### src/rtl/mem_port_arbiter_if.sv
// mem_port_arbiter_if
//   Bundles the three buses around the shared memory arbiter:
//     fetch port : if_req, if_addr -> if_rdata, if_valid, if_stall
//     data port  : d_req, d_we, d_addr, d_wdata -> d_rdata, d_valid, d_stall
//     memory     : m_req, m_we, m_addr, m_wdata -> m_rdata, m_ready
//   modport slave  : the arbiter side
//   modport master : the pipeline + memory side (requesters and memory model)
interface mem_port_arbiter_if #(
  parameter int ADDR_W = 32,
  parameter int DATA_W = 32
);
  logic              if_req;
  logic [ADDR_W-1:0] if_addr;
  logic [DATA_W-1:0] if_rdata;
  logic              if_valid;
  logic              if_stall;

  logic              d_req;
  logic              d_we;
  logic [ADDR_W-1:0] d_addr;
  logic [DATA_W-1:0] d_wdata;
  logic [DATA_W-1:0] d_rdata;
  logic              d_valid;
  logic              d_stall;

  logic              m_req;
  logic              m_we;
  logic [ADDR_W-1:0] m_addr;
  logic [DATA_W-1:0] m_wdata;
  logic [DATA_W-1:0] m_rdata;
  logic              m_ready;

  modport slave (
    input  if_req, if_addr, d_req, d_we, d_addr, d_wdata, m_rdata, m_ready,
    output if_rdata, if_valid, if_stall, d_rdata, d_valid, d_stall,
           m_req, m_we, m_addr, m_wdata
  );

  modport master (
    output if_req, if_addr, d_req, d_we, d_addr, d_wdata, m_rdata, m_ready,
    input  if_rdata, if_valid, if_stall, d_rdata, d_valid, d_stall,
           m_req, m_we, m_addr, m_wdata
  );
endinterface

### src/rtl/mem_port_arbiter.sv
// mem_port_arbiter
//   Shares one single-ported memory between the IF fetch port and the MEM
//   data port. Data normally wins; a starvation counter forces a fetch grant
//   after STARVE_LIMIT consecutive data grants made while a fetch waited.
//   Ports:
//     clk, rst_n  : clock, asynchronous active-low reset
//     bus (slave) : fetch port, data port and memory port signals
//   Optional: define ARB_PERF_CNT_EN to add if_stall_cnt / d_stall_cnt,
//   32-bit saturating counts of cycles each stall output was high.
//
//   state  | meaning
//   IDLE   | arbitrate; on a grant, latch the memory command
//   BUSY_I | fetch access outstanding, waiting for m_ready
//   BUSY_D | data access outstanding, waiting for m_ready
//   RESP   | one-cycle valid pulse, no arbitration
module mem_port_arbiter #(
  parameter int ADDR_W       = 32,
  parameter int DATA_W       = 32,
  parameter int STARVE_LIMIT = 4
) (
  input  logic clk,
  input  logic rst_n,
  mem_port_arbiter_if.slave bus
`ifdef ARB_PERF_CNT_EN
  ,
  output logic [31:0] if_stall_cnt,
  output logic [31:0] d_stall_cnt
`endif
);

  localparam logic [3:0] LIMIT = 4'(STARVE_LIMIT);

  typedef enum logic [1:0] {IDLE, BUSY_I, BUSY_D, RESP} state_t;

  state_t     state, state_nxt;
  logic       grant_i, grant_d, done;
  logic [3:0] starve_cnt;

  always_ff @(posedge clk or negedge rst_n) begin
    if (!rst_n) state <= IDLE;
    else        state <= state_nxt;
  end

  always_comb begin
    state_nxt = state;
    grant_i   = 1'b0;
    grant_d   = 1'b0;
    done      = 1'b0;
    case (state)
      IDLE: begin
        // data wins a tie unless the fetch port has waited out its limit
        grant_d = bus.d_req && !(bus.if_req && starve_cnt == LIMIT);
        grant_i = bus.if_req && !grant_d;
        if (grant_d)      state_nxt = BUSY_D;
        else if (grant_i) state_nxt = BUSY_I;
      end
      BUSY_I, BUSY_D: begin
        if (bus.m_ready) begin
          done      = 1'b1;
          state_nxt = RESP;
        end
      end
      RESP:    state_nxt = IDLE;
      default: state_nxt = IDLE;
    endcase
  end

  always_ff @(posedge clk or negedge rst_n) begin
    if (!rst_n) begin
      bus.m_req    <= 1'b0;
      bus.m_we     <= 1'b0;
      bus.m_addr   <= {ADDR_W{1'b0}};
      bus.m_wdata  <= {DATA_W{1'b0}};
      bus.if_rdata <= {DATA_W{1'b0}};
      bus.d_rdata  <= {DATA_W{1'b0}};
      bus.if_valid <= 1'b0;
      bus.d_valid  <= 1'b0;
      starve_cnt   <= 4'd0;
    end else begin
      bus.if_valid <= 1'b0;
      bus.d_valid  <= 1'b0;
      if (grant_d) begin
        bus.m_req   <= 1'b1;
        bus.m_we    <= bus.d_we;
        bus.m_addr  <= bus.d_addr;
        bus.m_wdata <= bus.d_wdata;
      end else if (grant_i) begin
        bus.m_req   <= 1'b1;
        bus.m_we    <= 1'b0;
        bus.m_addr  <= bus.if_addr;
        bus.m_wdata <= {DATA_W{1'b0}};
      end
      if (done) begin
        bus.m_req <= 1'b0;
        if (state == BUSY_I) begin
          bus.if_rdata <= bus.m_rdata;
          bus.if_valid <= 1'b1;
        end else begin
          // stores leave the load data register untouched
          if (!bus.m_we) bus.d_rdata <= bus.m_rdata;
          bus.d_valid <= 1'b1;
        end
      end
      if (state == IDLE) begin
        if (grant_i || !bus.if_req)
          starve_cnt <= 4'd0;
        else if (grant_d && starve_cnt != LIMIT)
          starve_cnt <= starve_cnt + 4'd1;
      end
    end
  end

  assign bus.if_stall = bus.if_req & ~bus.if_valid;
  assign bus.d_stall  = bus.d_req  & ~bus.d_valid;

`ifdef ARB_PERF_CNT_EN
  always_ff @(posedge clk or negedge rst_n) begin
    if (!rst_n) begin
      if_stall_cnt <= 32'd0;
      d_stall_cnt  <= 32'd0;
    end else begin
      if (bus.if_stall && if_stall_cnt != 32'hFFFF_FFFF) if_stall_cnt <= if_stall_cnt + 32'd1;
      if (bus.d_stall  && d_stall_cnt  != 32'hFFFF_FFFF) d_stall_cnt  <= d_stall_cnt + 32'd1;
    end
  end
`endif

endmodule

### src/flat_wrapper.sv
// flat-port wrapper written by rule: the top's interface ports become plain ports
module mem_port_arbiter_flat 
#(
  parameter int ADDR_W       = 32,
  parameter int DATA_W       = 32,
  parameter int STARVE_LIMIT = 4
)
  (clk, rst_n, bus_if_req, bus_if_addr, bus_d_req, bus_d_we, bus_d_addr, bus_d_wdata, bus_m_rdata, bus_m_ready, bus_if_rdata, bus_if_valid, bus_if_stall, bus_d_rdata, bus_d_valid, bus_d_stall, bus_m_req, bus_m_we, bus_m_addr, bus_m_wdata);
  mem_port_arbiter_if #(.ADDR_W(ADDR_W), .DATA_W(DATA_W)) bus_i ();
  input  logic clk;
  input  logic rst_n;
  input wire logic [$bits(bus_i.if_req)-1:0] bus_if_req;
  input wire logic [$bits(bus_i.if_addr)-1:0] bus_if_addr;
  input wire logic [$bits(bus_i.d_req)-1:0] bus_d_req;
  input wire logic [$bits(bus_i.d_we)-1:0] bus_d_we;
  input wire logic [$bits(bus_i.d_addr)-1:0] bus_d_addr;
  input wire logic [$bits(bus_i.d_wdata)-1:0] bus_d_wdata;
  input wire logic [$bits(bus_i.m_rdata)-1:0] bus_m_rdata;
  input wire logic [$bits(bus_i.m_ready)-1:0] bus_m_ready;
  output wire logic [$bits(bus_i.if_rdata)-1:0] bus_if_rdata;
  output wire logic [$bits(bus_i.if_valid)-1:0] bus_if_valid;
  output wire logic [$bits(bus_i.if_stall)-1:0] bus_if_stall;
  output wire logic [$bits(bus_i.d_rdata)-1:0] bus_d_rdata;
  output wire logic [$bits(bus_i.d_valid)-1:0] bus_d_valid;
  output wire logic [$bits(bus_i.d_stall)-1:0] bus_d_stall;
  output wire logic [$bits(bus_i.m_req)-1:0] bus_m_req;
  output wire logic [$bits(bus_i.m_we)-1:0] bus_m_we;
  output wire logic [$bits(bus_i.m_addr)-1:0] bus_m_addr;
  output wire logic [$bits(bus_i.m_wdata)-1:0] bus_m_wdata;
  assign bus_i.if_req = bus_if_req;
  assign bus_i.if_addr = bus_if_addr;
  assign bus_i.d_req = bus_d_req;
  assign bus_i.d_we = bus_d_we;
  assign bus_i.d_addr = bus_d_addr;
  assign bus_i.d_wdata = bus_d_wdata;
  assign bus_i.m_rdata = bus_m_rdata;
  assign bus_i.m_ready = bus_m_ready;
  assign bus_if_rdata = bus_i.if_rdata;
  assign bus_if_valid = bus_i.if_valid;
  assign bus_if_stall = bus_i.if_stall;
  assign bus_d_rdata = bus_i.d_rdata;
  assign bus_d_valid = bus_i.d_valid;
  assign bus_d_stall = bus_i.d_stall;
  assign bus_m_req = bus_i.m_req;
  assign bus_m_we = bus_i.m_we;
  assign bus_m_addr = bus_i.m_addr;
  assign bus_m_wdata = bus_i.m_wdata;
  mem_port_arbiter #(.ADDR_W(ADDR_W), .DATA_W(DATA_W), .STARVE_LIMIT(STARVE_LIMIT)) u_core (.clk(clk), .rst_n(rst_n), .bus(bus_i));
endmodule
### config.mk
export PLATFORM = asap7
export DESIGN_NAME = mem_port_arbiter_flat
export DESIGN_NICKNAME = d
export VERILOG_FILES = /design/src/rtl/mem_port_arbiter_if.sv /design/src/rtl/mem_port_arbiter.sv /design/src/flat_wrapper.sv
export SDC_FILE = /design/constraint.sdc
export NUM_CORES = 1
export LEC_CHECK = 0
export ABC_AREA = 1
export BUFFER_PORTS_ARGS = -buffer_cell BUFx2_ASAP7_75t_R
export CORE_ASPECT_RATIO = 1.75
export CORE_UTILIZATION = 35
export CORNER = TC
export CTS_CLUSTER_DIAMETER = 25
export DETAILED_ROUTE_END_ITERATION = 10
export MAX_ROUTING_LAYER = M5
export PLACE_DENSITY = 0.66
export SLEW_MARGIN = 20
export SYNTH_ARGS = -nofsm -noshare
export SYNTH_HDL_FRONTEND = slang
export SYNTH_SLANG_ARGS = --single-unit
### constraint.sdc
# times in ps, capacitances in fF
create_clock -name clk -period 660 [get_ports clk]
set_clock_uncertainty 5 [all_clocks]
set_input_delay 66 -clock clk [delete_from_list [all_inputs] [get_ports clk]]
set_output_delay 66 -clock clk [all_outputs]
set_load 2 [all_outputs]
# Word level (Yosys, flattened, before mapping)
# Index checks and enable logic that the tools add are counted.
# totals
register_bits	138
latch_bits	0
ram_bits	0
mem_bits_ro	0
inputBits	134
output_inout_bits	134
word_cells	64
n_memories	0
# classes
addsub	1
multipliers	0
div	0
n_lt_le_gt_ge	0
n_eq_ne	7
n_shift	0
mux	23
bitwise_logic	6
n_reduce_logical	17
# op_table
operator	count
32-bit two-way mux	4
1-bit two-way mux	13
4-bit two-way mux	2
2-bit two-way mux	3
2-bit case mux with 3 select lines	1
2-bit AND reduction	3
4-bit by 1-bit adder with 4-bit output, second input constant	1
2-bit equality test, second input constant	2
4-bit by 3-bit equality test with 1-bit output, second input constant	1
1-bit logical AND	4
4-bit by 3-bit inequality test with 1-bit output, second input constant	1
1-bit NOT	4
2-bit nonzero test	2
1-bit logical NOT	3
3-bit by 1-bit inequality test with 1-bit output, second input constant	1
3-bit AND reduction	1
3-bit nonzero test	1
1-bit bitwise AND	2
2-bit by 1-bit equality test with 1-bit output, second input constant	1
2-bit logical NOT	1
2-bit inequality test, second input constant	1
2-bit OR reduction	1
1-bit logical OR	1

# Longest topological paths before layout
# Gate-level depths: netlist of the first run.
# depth
depth_word	10
mapped_depth	7
depth_no_buf	5

# Least setup slack after synthesis of the first run
# OpenSTA, ideal clock, no wires.
# synth_path
path_type	reg-to-reg
startpoint	register u_core.starve_cnt[1]
endpoint	register, netlist name u_core.bus.m_addr[13]
setup_ps	24.4
arrival_ps	214.3
t_required_ps	630.6
path_slack_ps	416.3
path_stages_with_launch	7
n_path_buf	1
period_less_slack_ps	243.7
cell_sequence	DFFASRHQNx1 > NAND2x2 > NOR2x1 > AOI21x1 > BUFx6f > AOI21x1 > OAI21x1
# synth_via
elab_chain_len	8
elab_cells_between_ends	10
classes_between	eq/ne: 1; mux: 3; reduce/logical: 6
# synth_lines
item	line	rtl
start: declaration	mem_port_arbiter.sv:37	logic [3:0] starve_cnt;
start signal: assignment	mem_port_arbiter.sv:108	starve_cnt <= starve_cnt + 4'd1;
4-bit by 3-bit equality test with 1-bit output *	mem_port_arbiter.sv:52	grant_d = bus.d_req && !(bus.if_req && starve_cnt == LIMIT);
1-bit logical AND *	mem_port_arbiter.sv:52	
1-bit logical NOT *	mem_port_arbiter.sv:52	
1-bit logical AND *	mem_port_arbiter.sv:52	
1-bit logical NOT	mem_port_arbiter.sv:53	grant_i = bus.if_req && !grant_d;
1-bit logical AND	mem_port_arbiter.sv:53	
1-bit two-way mux	mem_port_arbiter.sv:49	case (state)
2-bit nonzero test (no line)	--	
# Every way passes the cells marked *; elsewhere a longest branch is shown, timed or not.
# A chain may end at the register's enable or synchronous reset.

# Final worst setup path of the first run
# layout_path
startpoint	register u_core.starve_cnt[0]
endpoint	register, netlist name u_core.bus.m_addr[1]
# layout_via
elab_chain_len	8
elab_cells_between_ends	10
classes_between	eq/ne: 1; mux: 3; reduce/logical: 6
# layout_lines
item	line
4-bit by 3-bit equality test with 1-bit output *	mem_port_arbiter.sv:52
1-bit logical AND *	mem_port_arbiter.sv:52
1-bit logical NOT *	mem_port_arbiter.sv:52
1-bit logical AND *	mem_port_arbiter.sv:52
1-bit logical NOT	mem_port_arbiter.sv:53
1-bit logical AND	mem_port_arbiter.sv:53
1-bit two-way mux	mem_port_arbiter.sv:49
2-bit nonzero test (no line)	--
# Marked as above.

==> results of run 1 <==
==> per-stage QoR <==
| step | worst slack (ps) | hold WS [ps] | cells | util |
|---|---|---|---|---|
| floorplan | 416 | 39.8 | 815 | - |
| global placement | 279 | 64.1 | 1208 | 0.450 |
| global route | 277 | 0.189 | 1312 | 0.496 |
| finish | 293 | 3.41 | 1312 | 0.496 |
| CTS | 287 | 0.287 | 1293 | 0.489 |
| detailed placement | 281 | 64.3 | 1208 | 0.450 |
==> final cells by class <==
cell class | count | share of cell area
Clock inverter | 6 | 0.00330
Tap cell | 162 | 0.0345
Tie cell | 138 | 0.0440
Inverter | 138 | 0.0444
Sequential cell | 138 | 0.382
Timing Repair Buffer | 348 | 0.192
Clock buffer | 24 | 0.0464
Multi-Input combinational cell | 358 | 0.254
==> sequential cells by signal (all words and copies together) (netlist names) <==
register	cells
u_core.bus.m_req	1
u_core.bus.m_we	1
u_core.bus.d_rdata	32
u_core.bus.if_rdata	32
u_core.state	2
u_core.bus.m_wdata	32
u_core.bus.d_valid	1
u_core.bus.if_valid	1
u_core.starve_cnt	4
u_core.bus.m_addr	32
==> worst register-to-register path, delay by kind of cell (launching register included) <==
family / cells / stage delay [ps]
DFF: 1 / 85
AOI/OAI and AO/OA: 3 / 124
buffers and inverters: 2 / 95
and+or+nand+nor: 2 / 40
==> cells by family (layout without fill, tap and decap cells) <==
logic type	after synthesis	count (layout)	share of synthesized area
AOI/OAI and AO/OA	202	202	0.210
buffers and inverters	181	516	0.114
and+or+nand+nor	154	154	0.140
DFF	138	138	0.532
xor gates and xnor gates	2	2	0.00326
other	1	138	0.000445
==> cell usage after synthesis <==
cell         instances
AO21x1              98
AND2x2               3
NAND2x2              1
OR2x2                1
BUFx3               10
BUFx4f               1
AND3x1              35
BUFx6f               8
NAND3x1              2
OAI21x1             67
NOR2x1              73
TIEHIx1              1
INVx2                1
XOR2x2               2
BUFx10               1
NAND2x1             35
INVx3                1
BUFx2               17
INVx1              136
AND2x4               1
OA21x2               1
AOI21x1             36
NOR2x2               1
BUFx12               2
DFFASRHQNx1        138
BUFx12f              4
OR3x1                2
==> how the worst max path moves through the flow <==
stage,start,end,cells after the start
floorplan,u_core.starve_cnt[1],u_core.bus.m_addr[13],6
global placement,bus_if_req,u_core.state[1],6
detailed placement,bus_if_req,u_core.state[1],6
CTS,u_core.state[0],u_core.bus.m_addr[1],7
global route,u_core.state[0],u_core.bus.m_addr[1],7
finish,u_core.starve_cnt[0],u_core.bus.m_addr[1],7
==> metal layers <==
metal	track usage	up-vias	wire length [microns]
M2	0.169	4034	833
M4	0.0334	150	230
M1	-	2886	-
M6	-	0	0
M7	-	-	0
M3	0.173	434	1220
M5	0.0424	0	179
==> timing repair <==
action                                  in CTS  in global routing
endpoints found under the hold margin       53                 19
endpoints found under the setup margin       0                  0
hold buffers                                55                 15
resized for setup                            0                  0
==> power breakdown <==
group / leakage (nW) / internal, W / total [W] / switching [W]
clock network: 10.3 / 0.000203 / 0.000314 / 0.000111
registers: 23.0 / 0.000396 / 0.000457 / 0.0000606
logic: 58.1 / 0.000278 / 0.000643 / 0.000365
total: 91.4 / 0.000877 / 0.00141 / 0.000536
==> metrics.cfg, run 1 <==
[outcome]
outcome=complete, no violations

[setup_path]
cp.required_ps=714
rr_worst_depth=7
crit_family=compound AO/OA/AOI/OAI gates
reg2reg_from=u_core.starve_cnt[0]
cpPeakStageDelay_ps=85
cp-end-kind=flip-flop
cp_num_buf_inv=2
reg2reg_slack_ps=293
cp.arrival_ps=421
worstPathCellList=NAND2x2, NOR2x1, AOI21x1, BUFx3, AOI21x1, OAI21x1, BUFx2
setup.worst_path.start_class=flip-flop
worstSetupPathType=flip-flop to flip-flop
timing.critical_path.mode_cell=AOI21x1
r2r_end=u_core.bus.m_addr[1]
cp_slowest_cell=DFFASRHQNx1
path_max_fanout=19

[layout]
fin_area_sq_um=137
num-fill-cells=1456
layout_commonest_cell=BUFx2
nets=1273
layout-drive-gt1-share=0.339
multi_input_area_sq_um=34.8
layout_common_cells=BUFx2 (338), DFFASRHQNx1 (138), TIEHIx1 (138), INVx1 (136), AO21x1 (98)
area_growth_pct=39.4
seq_area_sq_um=52.3
diodes=0

[floorplan]
design.core.area_sq_um=276
die_w_microns=14.7
ios=268
die_y_microns=24.2
initial_core_util=0.356
num_rows=81
dieArea_sq_um=355

[place]
placed_area_sq_um=124
gp_congestion=0.603
hpwl_mm=1.76
numPortBuffers=267

[sta]
period_needed_ps=367
rsz0062_at_grt=no
post-route-period-util=0.556
setup_viol=0
relSlewSlack=0.197
maxSlewViolCount=0
setup_tns_ps=0
tightest_slew_ps=257
max_freq_mhz=2720
hold_viol=0

[cts]
cts_root_buf=BUFx8
clk_pin_slew_worst_paths_ps=12
cts_tree=done
cts_max_level=4
postCtsSetupRepairBufs=0
clock_latency_ps=81
clock_sinks=138
numCtsBuffers=17
clk_path_buf_depth=2

[synth]
synth.area.top_cells=DFFASRHQNx1 (53%), AO21x1 (8.7%), OAI21x1 (7.9%)
ys_warn_count=1
synth_cells=678
yosys_register_bits=138
synth_top_area_share=0.532
seq_area_frac_synth=0.532
yosysUniqueCellTypes=27
synth_top_area_cell=DFFASRHQNx1
avgSynthCellArea_sq_um=0.145
synth.cell_area_sq_um=98.4

[grt]
grt_pass1_wl_mm=3.77
grt_max_degree=101
grtUsageTotal=0.111
grt_pass1_vias=7213
overflow=0

[power_and_ir_drop]
peakVddDrop_v=0.00287
power_w=0.00141
leakage_nw=91.4
power_density_mw_per_mm2=10300

[drt]
first_pass_iters=4
routed_via_density=5.72
post_drt_wl_per_cell_microns=1.88
initialDrtViolationCount=215
drtAntennaViolNets=0
routed_wl_mm=2.47
drc=0
vias=7504

[min_path]
holdPathStages=3
hp-class=primary input to flip-flop
worst_hold_path.endpoint=u_core.bus.m_addr[9]
min_from=bus_if_addr[9]

[run]
cap_violations=0

(Power assumes the default switching activity.)
==> run 2, diff against run 1 <==
clock period = 380 ps   (was 660 ps; I/O delays follow)
==> run 2 against run 1 <==
Effect of this change:
- die area is the same
- largest cell class unchanged
- hold slack gained 3.3 ps
- sequential power grew 74%
- critical path depth is the same
- global-route usage grew 0.95 points
- highest routed layer unchanged
- total power grew 80%
- critical endpoint is now u_core.bus.m_addr[0]
==> metrics.cfg, run 2 (synthesis gave the netlist of run 1 again) <==
[setup_path]
cp-end-kind=flip-flop
worstSetupPathType=flip-flop to flip-flop
reg2reg_slack_ps=75
setup.worst_path.start_class=flip-flop
path_max_fanout=31
cp.required_ps=433
cp.arrival_ps=358

[cts]
cts_max_level=4
cts_root_buf=BUFx8
clock_sinks=138
clk_pin_slew_worst_paths_ps=13
numCtsBuffers=17
cts_hold_buf=250
cts_tree=done
postCtsSetupRepairBufs=0
cts_resized=0
clock_latency_ps=78
clk_path_buf_depth=2

[floorplan]
die_w_microns=14.7
design.core.area_sq_um=276
ios=268
die_y_microns=24.2
dieArea_sq_um=355
num_rows=81
initial_core_util=0.356

[drt]
drtAntennaViolNets=0
drc=0
first_pass_iters=4
vias=8479
post_drt_wl_per_cell_microns=1.77
routed_wl_mm=2.68
initialDrtViolationCount=213
routed_via_density=5.60

[layout]
layout_common_cells=BUFx2 (534), DFFASRHQNx1 (138), TIEHIx1 (138), INVx1 (136), AO21x1 (98)
layout_commonest_cell=BUFx2
diodes=0
area_growth_pct=54.0
seq_area_sq_um=52.3
num-fill-cells=1398
multi_input_area_sq_um=34.8
utilization=0.548
layout-drive-gt1-share=0.437
nets=1472

[sta]
setup_ws_ps=75.2
relSlewSlack=0.491
max_freq_mhz=3280
maxSlewViolCount=0
post-route-period-util=0.802
fin_hold_ws_ps=6.70
setup_tns_ps=0
hold_viol=0
rsz0062_at_grt=no
tightest_slew_ps=163
period_needed_ps=305
setup_viol=0

[outcome]
outcome=complete, no violations

[power_and_ir_drop]
power_w=0.00255
power_density_mw_per_mm2=16800
peakVddDrop_v=0.00546
leakage_nw=105

[grt]
grtUsageTotal=0.121
grt_max_degree=64
grt_pass1_wl_mm=4.14
overflow=0
grt_pass1_vias=8258

[place]
hpwl_mm=1.79
post-place-ws_ps=104
numPortBuffers=267
gp_congestion=0.618

[run]
cap_violations=0

[min_path]
hp-class=primary input to flip-flop

## run 2: cell types whose count changed in the layout (fill, tap and decap cells not counted), sizes merged
cell,before,now
INV,144,147
BUF,372,570
## run 2: area by class of cell
cell class              instances  share of cell area
clock inverters                 9             0.00472
repair buffers                547               0.267
clock buffers                  23              0.0419
tie cells                     138              0.0398
multi-input cells             358               0.230
flip-flops and latches        138               0.345
well taps                     162              0.0312
inverters                     138              0.0401
## run 2: critical path, cell delays in order (launching register included)
cell and delay, ps:
DFFASRHQNx1 85, NAND2x2 24, NOR2x1 16, AOI21x1 32, BUFx6f 43, AOI21x1 21, OAI21x1 17, BUFx2 21
## run 2: final timing paths
path | from | to | cells past startpoint
max in group asynchronous | rst_n | u_core.bus.m_wdata[21] | 4
worst min register to register | u_core.bus.m_req | u_core.bus.m_req | 2
worst max-delay path | u_core.starve_cnt[0] | u_core.bus.m_addr[0] | 7
worst max register to register | u_core.starve_cnt[0] | u_core.bus.m_addr[0] | 7
min in group asynchronous | rst_n | u_core.bus.if_rdata[13] | 3
worst min-delay path | bus_m_rdata[17] | u_core.bus.d_rdata[17] | 4
## run 2: routing by layer
metal | part of all wire | GRT usage | routed length, microns | up-vias
M1 | - | - | - | 3286
M2 | 0.34 | 0.179 | 911 | 4510
M3 | 0.50 | 0.198 | 1340 | 528
M4 | 0.093 | 0.0315 | 249 | 155
M5 | 0.066 | 0.0433 | 176 | 0
M6 | 0 | - | 0 | 0
M7 | 0 | - | 0 | -
## run 2: per-stage QoR
stage,cells,area (sq um)
2_1_floorplan,815,104
3_3_place_gp,1214,125
3_5_place_dp,1214,125
4_1_cts,1496,150
5_1_grt,1513,152
6_report,1513,152
## run 2: where the power goes
part | total [W] | switching, W | internal [W] | leakage, nW
Sequential | 0.000795 | 0.000107 | 0.000688 | 23.0
Clock | 0.000558 | 0.000199 | 0.000359 | 10.7
Combinational | 0.00120 | 0.000660 | 0.000537 | 70.9
==> run 3, diff against run 2 <==
ABC_AREA = 0   (was 1)
PLACE_DENSITY = 0.67   (was 0.66)
clock period = 300 ps   (was 380 ps; I/O delays follow)
==> run 3 against run 2 <==
Effect of this change:
- core utilization increased by 0.50 points
- clock-buffer cell count increased by 6
- sequential share of layout area increased by 0.87 points
- hold slack got worse by 4.3 ps
- wire length decreased by 0.52%
- design area decreased by 2.5%
- largest cell class unchanged
- non-clock buffer count decreased by 17
- via count decreased by 0.65%
- die area decreased by 3.7%
- maximum frequency increased by 5.2%
- highest routed layer unchanged
==> metrics.cfg, run 3 <==
[outcome]
outcome=complete, no violations

[drt]
drtAntennaViolNets=0
initialDrtViolationCount=135
post_drt_wl_per_cell_microns=1.83
routed_wl_mm=2.67
first_pass_iters=4
vias=8424
drc=0
routed_via_density=5.78

[grt]
grt_pass1_wl_mm=4.16
overflow=0
grt_pass1_vias=8319
grt_max_degree=64
grtUsageTotal=0.126

[setup_path]
cp-end-kind=flip-flop
path_max_fanout=44
worstPathCellList=NAND2x2, AO21x2, BUFx6f, OR4x1, OA211x2, BUFx2
rr_worst_depth=6
crit_family=compound AO/OA/AOI/OAI gates
endpoint=u_core.bus.m_addr[0]
setup.worst_path.start_class=flip-flop
worstSetupPathType=flip-flop to flip-flop
r2r_end=u_core.bus.m_addr[0]
reg2reg_slack_ps=10
reg2reg_from=u_core.state[0]
cp_num_buf_inv=2
cp.arrival_ps=354
path_depth=6
cp_slowest_cell=DFFASRHQNx1
cpPeakStageDelay_ps=66
crit_path_start=u_core.state[0]
cp.required_ps=364

[synth]
seq_area_frac_synth=0.555
ys.flop_type=DFFASRHQNx1
async_flop_share=1.00
yosysUniqueCellTypes=28
synth_cells=644
synth.cell_area_sq_um=94.2
synth.area.top_cells=DFFASRHQNx1 (56%), AO21x1 (9.5%), INVx1 (6.4%)
synth_top_area_share=0.555
yosys_register_bits=138
synth_top_area_cell=DFFASRHQNx1
avgSynthCellArea_sq_um=0.146
ys_warn_count=1
yosys-top-cells-count=DFFASRHQNx1 (138), INVx1 (138), AO21x1 (102), AND2x2 (36), NAND2x1 (36)

[cts]
postCtsSetupRepairBufs=0
clk_path_buf_depth=2
clock_latency_ps=77
clock_sinks=138
clk_pin_slew_worst_paths_ps=11
cts_root_buf=BUFx8
numCtsBuffers=17
cts_max_level=4
cts_tree=done

[sta]
relSlewSlack=0.283
maxSlewViolCount=0
post-route-period-util=0.966
rsz0062_at_grt=no
tightest_slew_ps=229
period_needed_ps=290
setup_viol=0
max_freq_mhz=3450
hold_viol=0
setup_tns_ps=0

[floorplan]
num_rows=80
design.core.area_sq_um=267
die_y_microns=23.7
die_w_microns=14.4
dieArea_sq_um=341
ios=268
initial_core_util=0.353

[place]
hpwl_mm=1.82
numPortBuffers=267
dp.cells=1192
gp_congestion=0.620

[power_and_ir_drop]
intPower_w=0.00217
p_seq_frac=0.315
p_sw_frac=0.336
leakage_nw=105
comb_power_share=0.471
p_sw_w=0.00110
power_density_mw_per_mm2=22200
peakVddDrop_v=0.00598
clkPwrFrac=0.214

[min_path]
min_from=bus_m_rdata[5]
hp-class=primary input to flip-flop

[layout]
layout_common_cells=BUFx2 (508), INVx1 (138), DFFASRHQNx1 (138), TIEHIx1 (138), AO21x1 (102)
layout-drive-gt1-share=0.514
diodes=0
layout_commonest_cell=BUFx2
num-fill-cells=1364
nets=1421
layout.cells.non_filler=1457
area_growth_pct=56.8

[run]
cap_violations=0

run 3: area by class of cell:
cell class / instances / area [sq um] / share of cell area
Multi-Input combinational cell: 323 / 32.0 / 0.217
Tap cell: 160 / 4.67 / 0.0316
Inverter: 139 / 6.09 / 0.0412
Sequential cell: 138 / 52.3 / 0.354
Clock buffer: 29 / 6.91 / 0.0468
Tie cell: 138 / 6.04 / 0.0408
Timing Repair Buffer: 530 / 39.8 / 0.269
run 3: worst register-to-register path: cells and delay by family (launching register included):
kind | cells | stage delay (ps)
buffers and inverters | 2 | 55
and+or+nand+nor | 2 | 78
DFF | 1 | 66
AOI/OAI and AO/OA | 2 | 78
run 3: what timing repair did:
action,in CTS,in global routing
endpoints found under the hold margin,177,2
gates resized for setup,0,0
hold buffers,234,2
run 3: logic make-up after synthesis:
logic type | Yosys count | share of synthesized area
other | 1 | 0.000464
and+or+nand+nor | 150 | 0.146
DFF | 138 | 0.555
AOI/OAI and AO/OA | 172 | 0.192
xor gates and xnor gates | 1 | 0.00170
buffers and inverters | 182 | 0.105
run 3: power groups by stage:
stage                     Sequential, W  Combinational [W]  Clock (W)
after floorplan                 0.00103           0.000938          0
after global placement          0.00104            0.00133          0
after detailed placement        0.00104            0.00134          0
after CTS                       0.00103            0.00154   0.000711
after global routing            0.00105            0.00161   0.000729
final                           0.00103            0.00154   0.000700
run 3: per-stage QoR:
step,util,worst slack [ps],hold slack [ps],power (W),instance area (sq um)
finish,0.553,10.1,2.36,0.00328,148
global route,0.553,2.26,0.235,0.00339,148
CTS,0.553,14.9,0.0840,0.00329,148
detailed placement,0.463,38.0,48.2,0.00238,124
global placement,0.463,39.5,48.1,0.00237,124
floorplan,-,42.2,3.84,0.00197,100
run 3: worst min-delay path by stage:
stage,to,cells past startpoint
6_report,u_core.bus.d_rdata[5],4
5_1_grt,u_core.bus.d_rdata[8],4
4_1_cts,u_core.bus.m_wdata[18],4
3_5_place_dp,u_core.bus.m_wdata[9],2
3_3_place_gp,u_core.bus.m_wdata[20],2
2_1_floorplan,u_core.bus.d_rdata[0],0
run 3: metal layers:
metal  wire [microns]  vias up  global-route usage
M3               1400      529               0.211
M6                  0        0                   -
M7                  0        -                   -
M5                170        0              0.0419
M1                  -     3225                   -
M2                873     4506               0.184
M4                221      164              0.0336
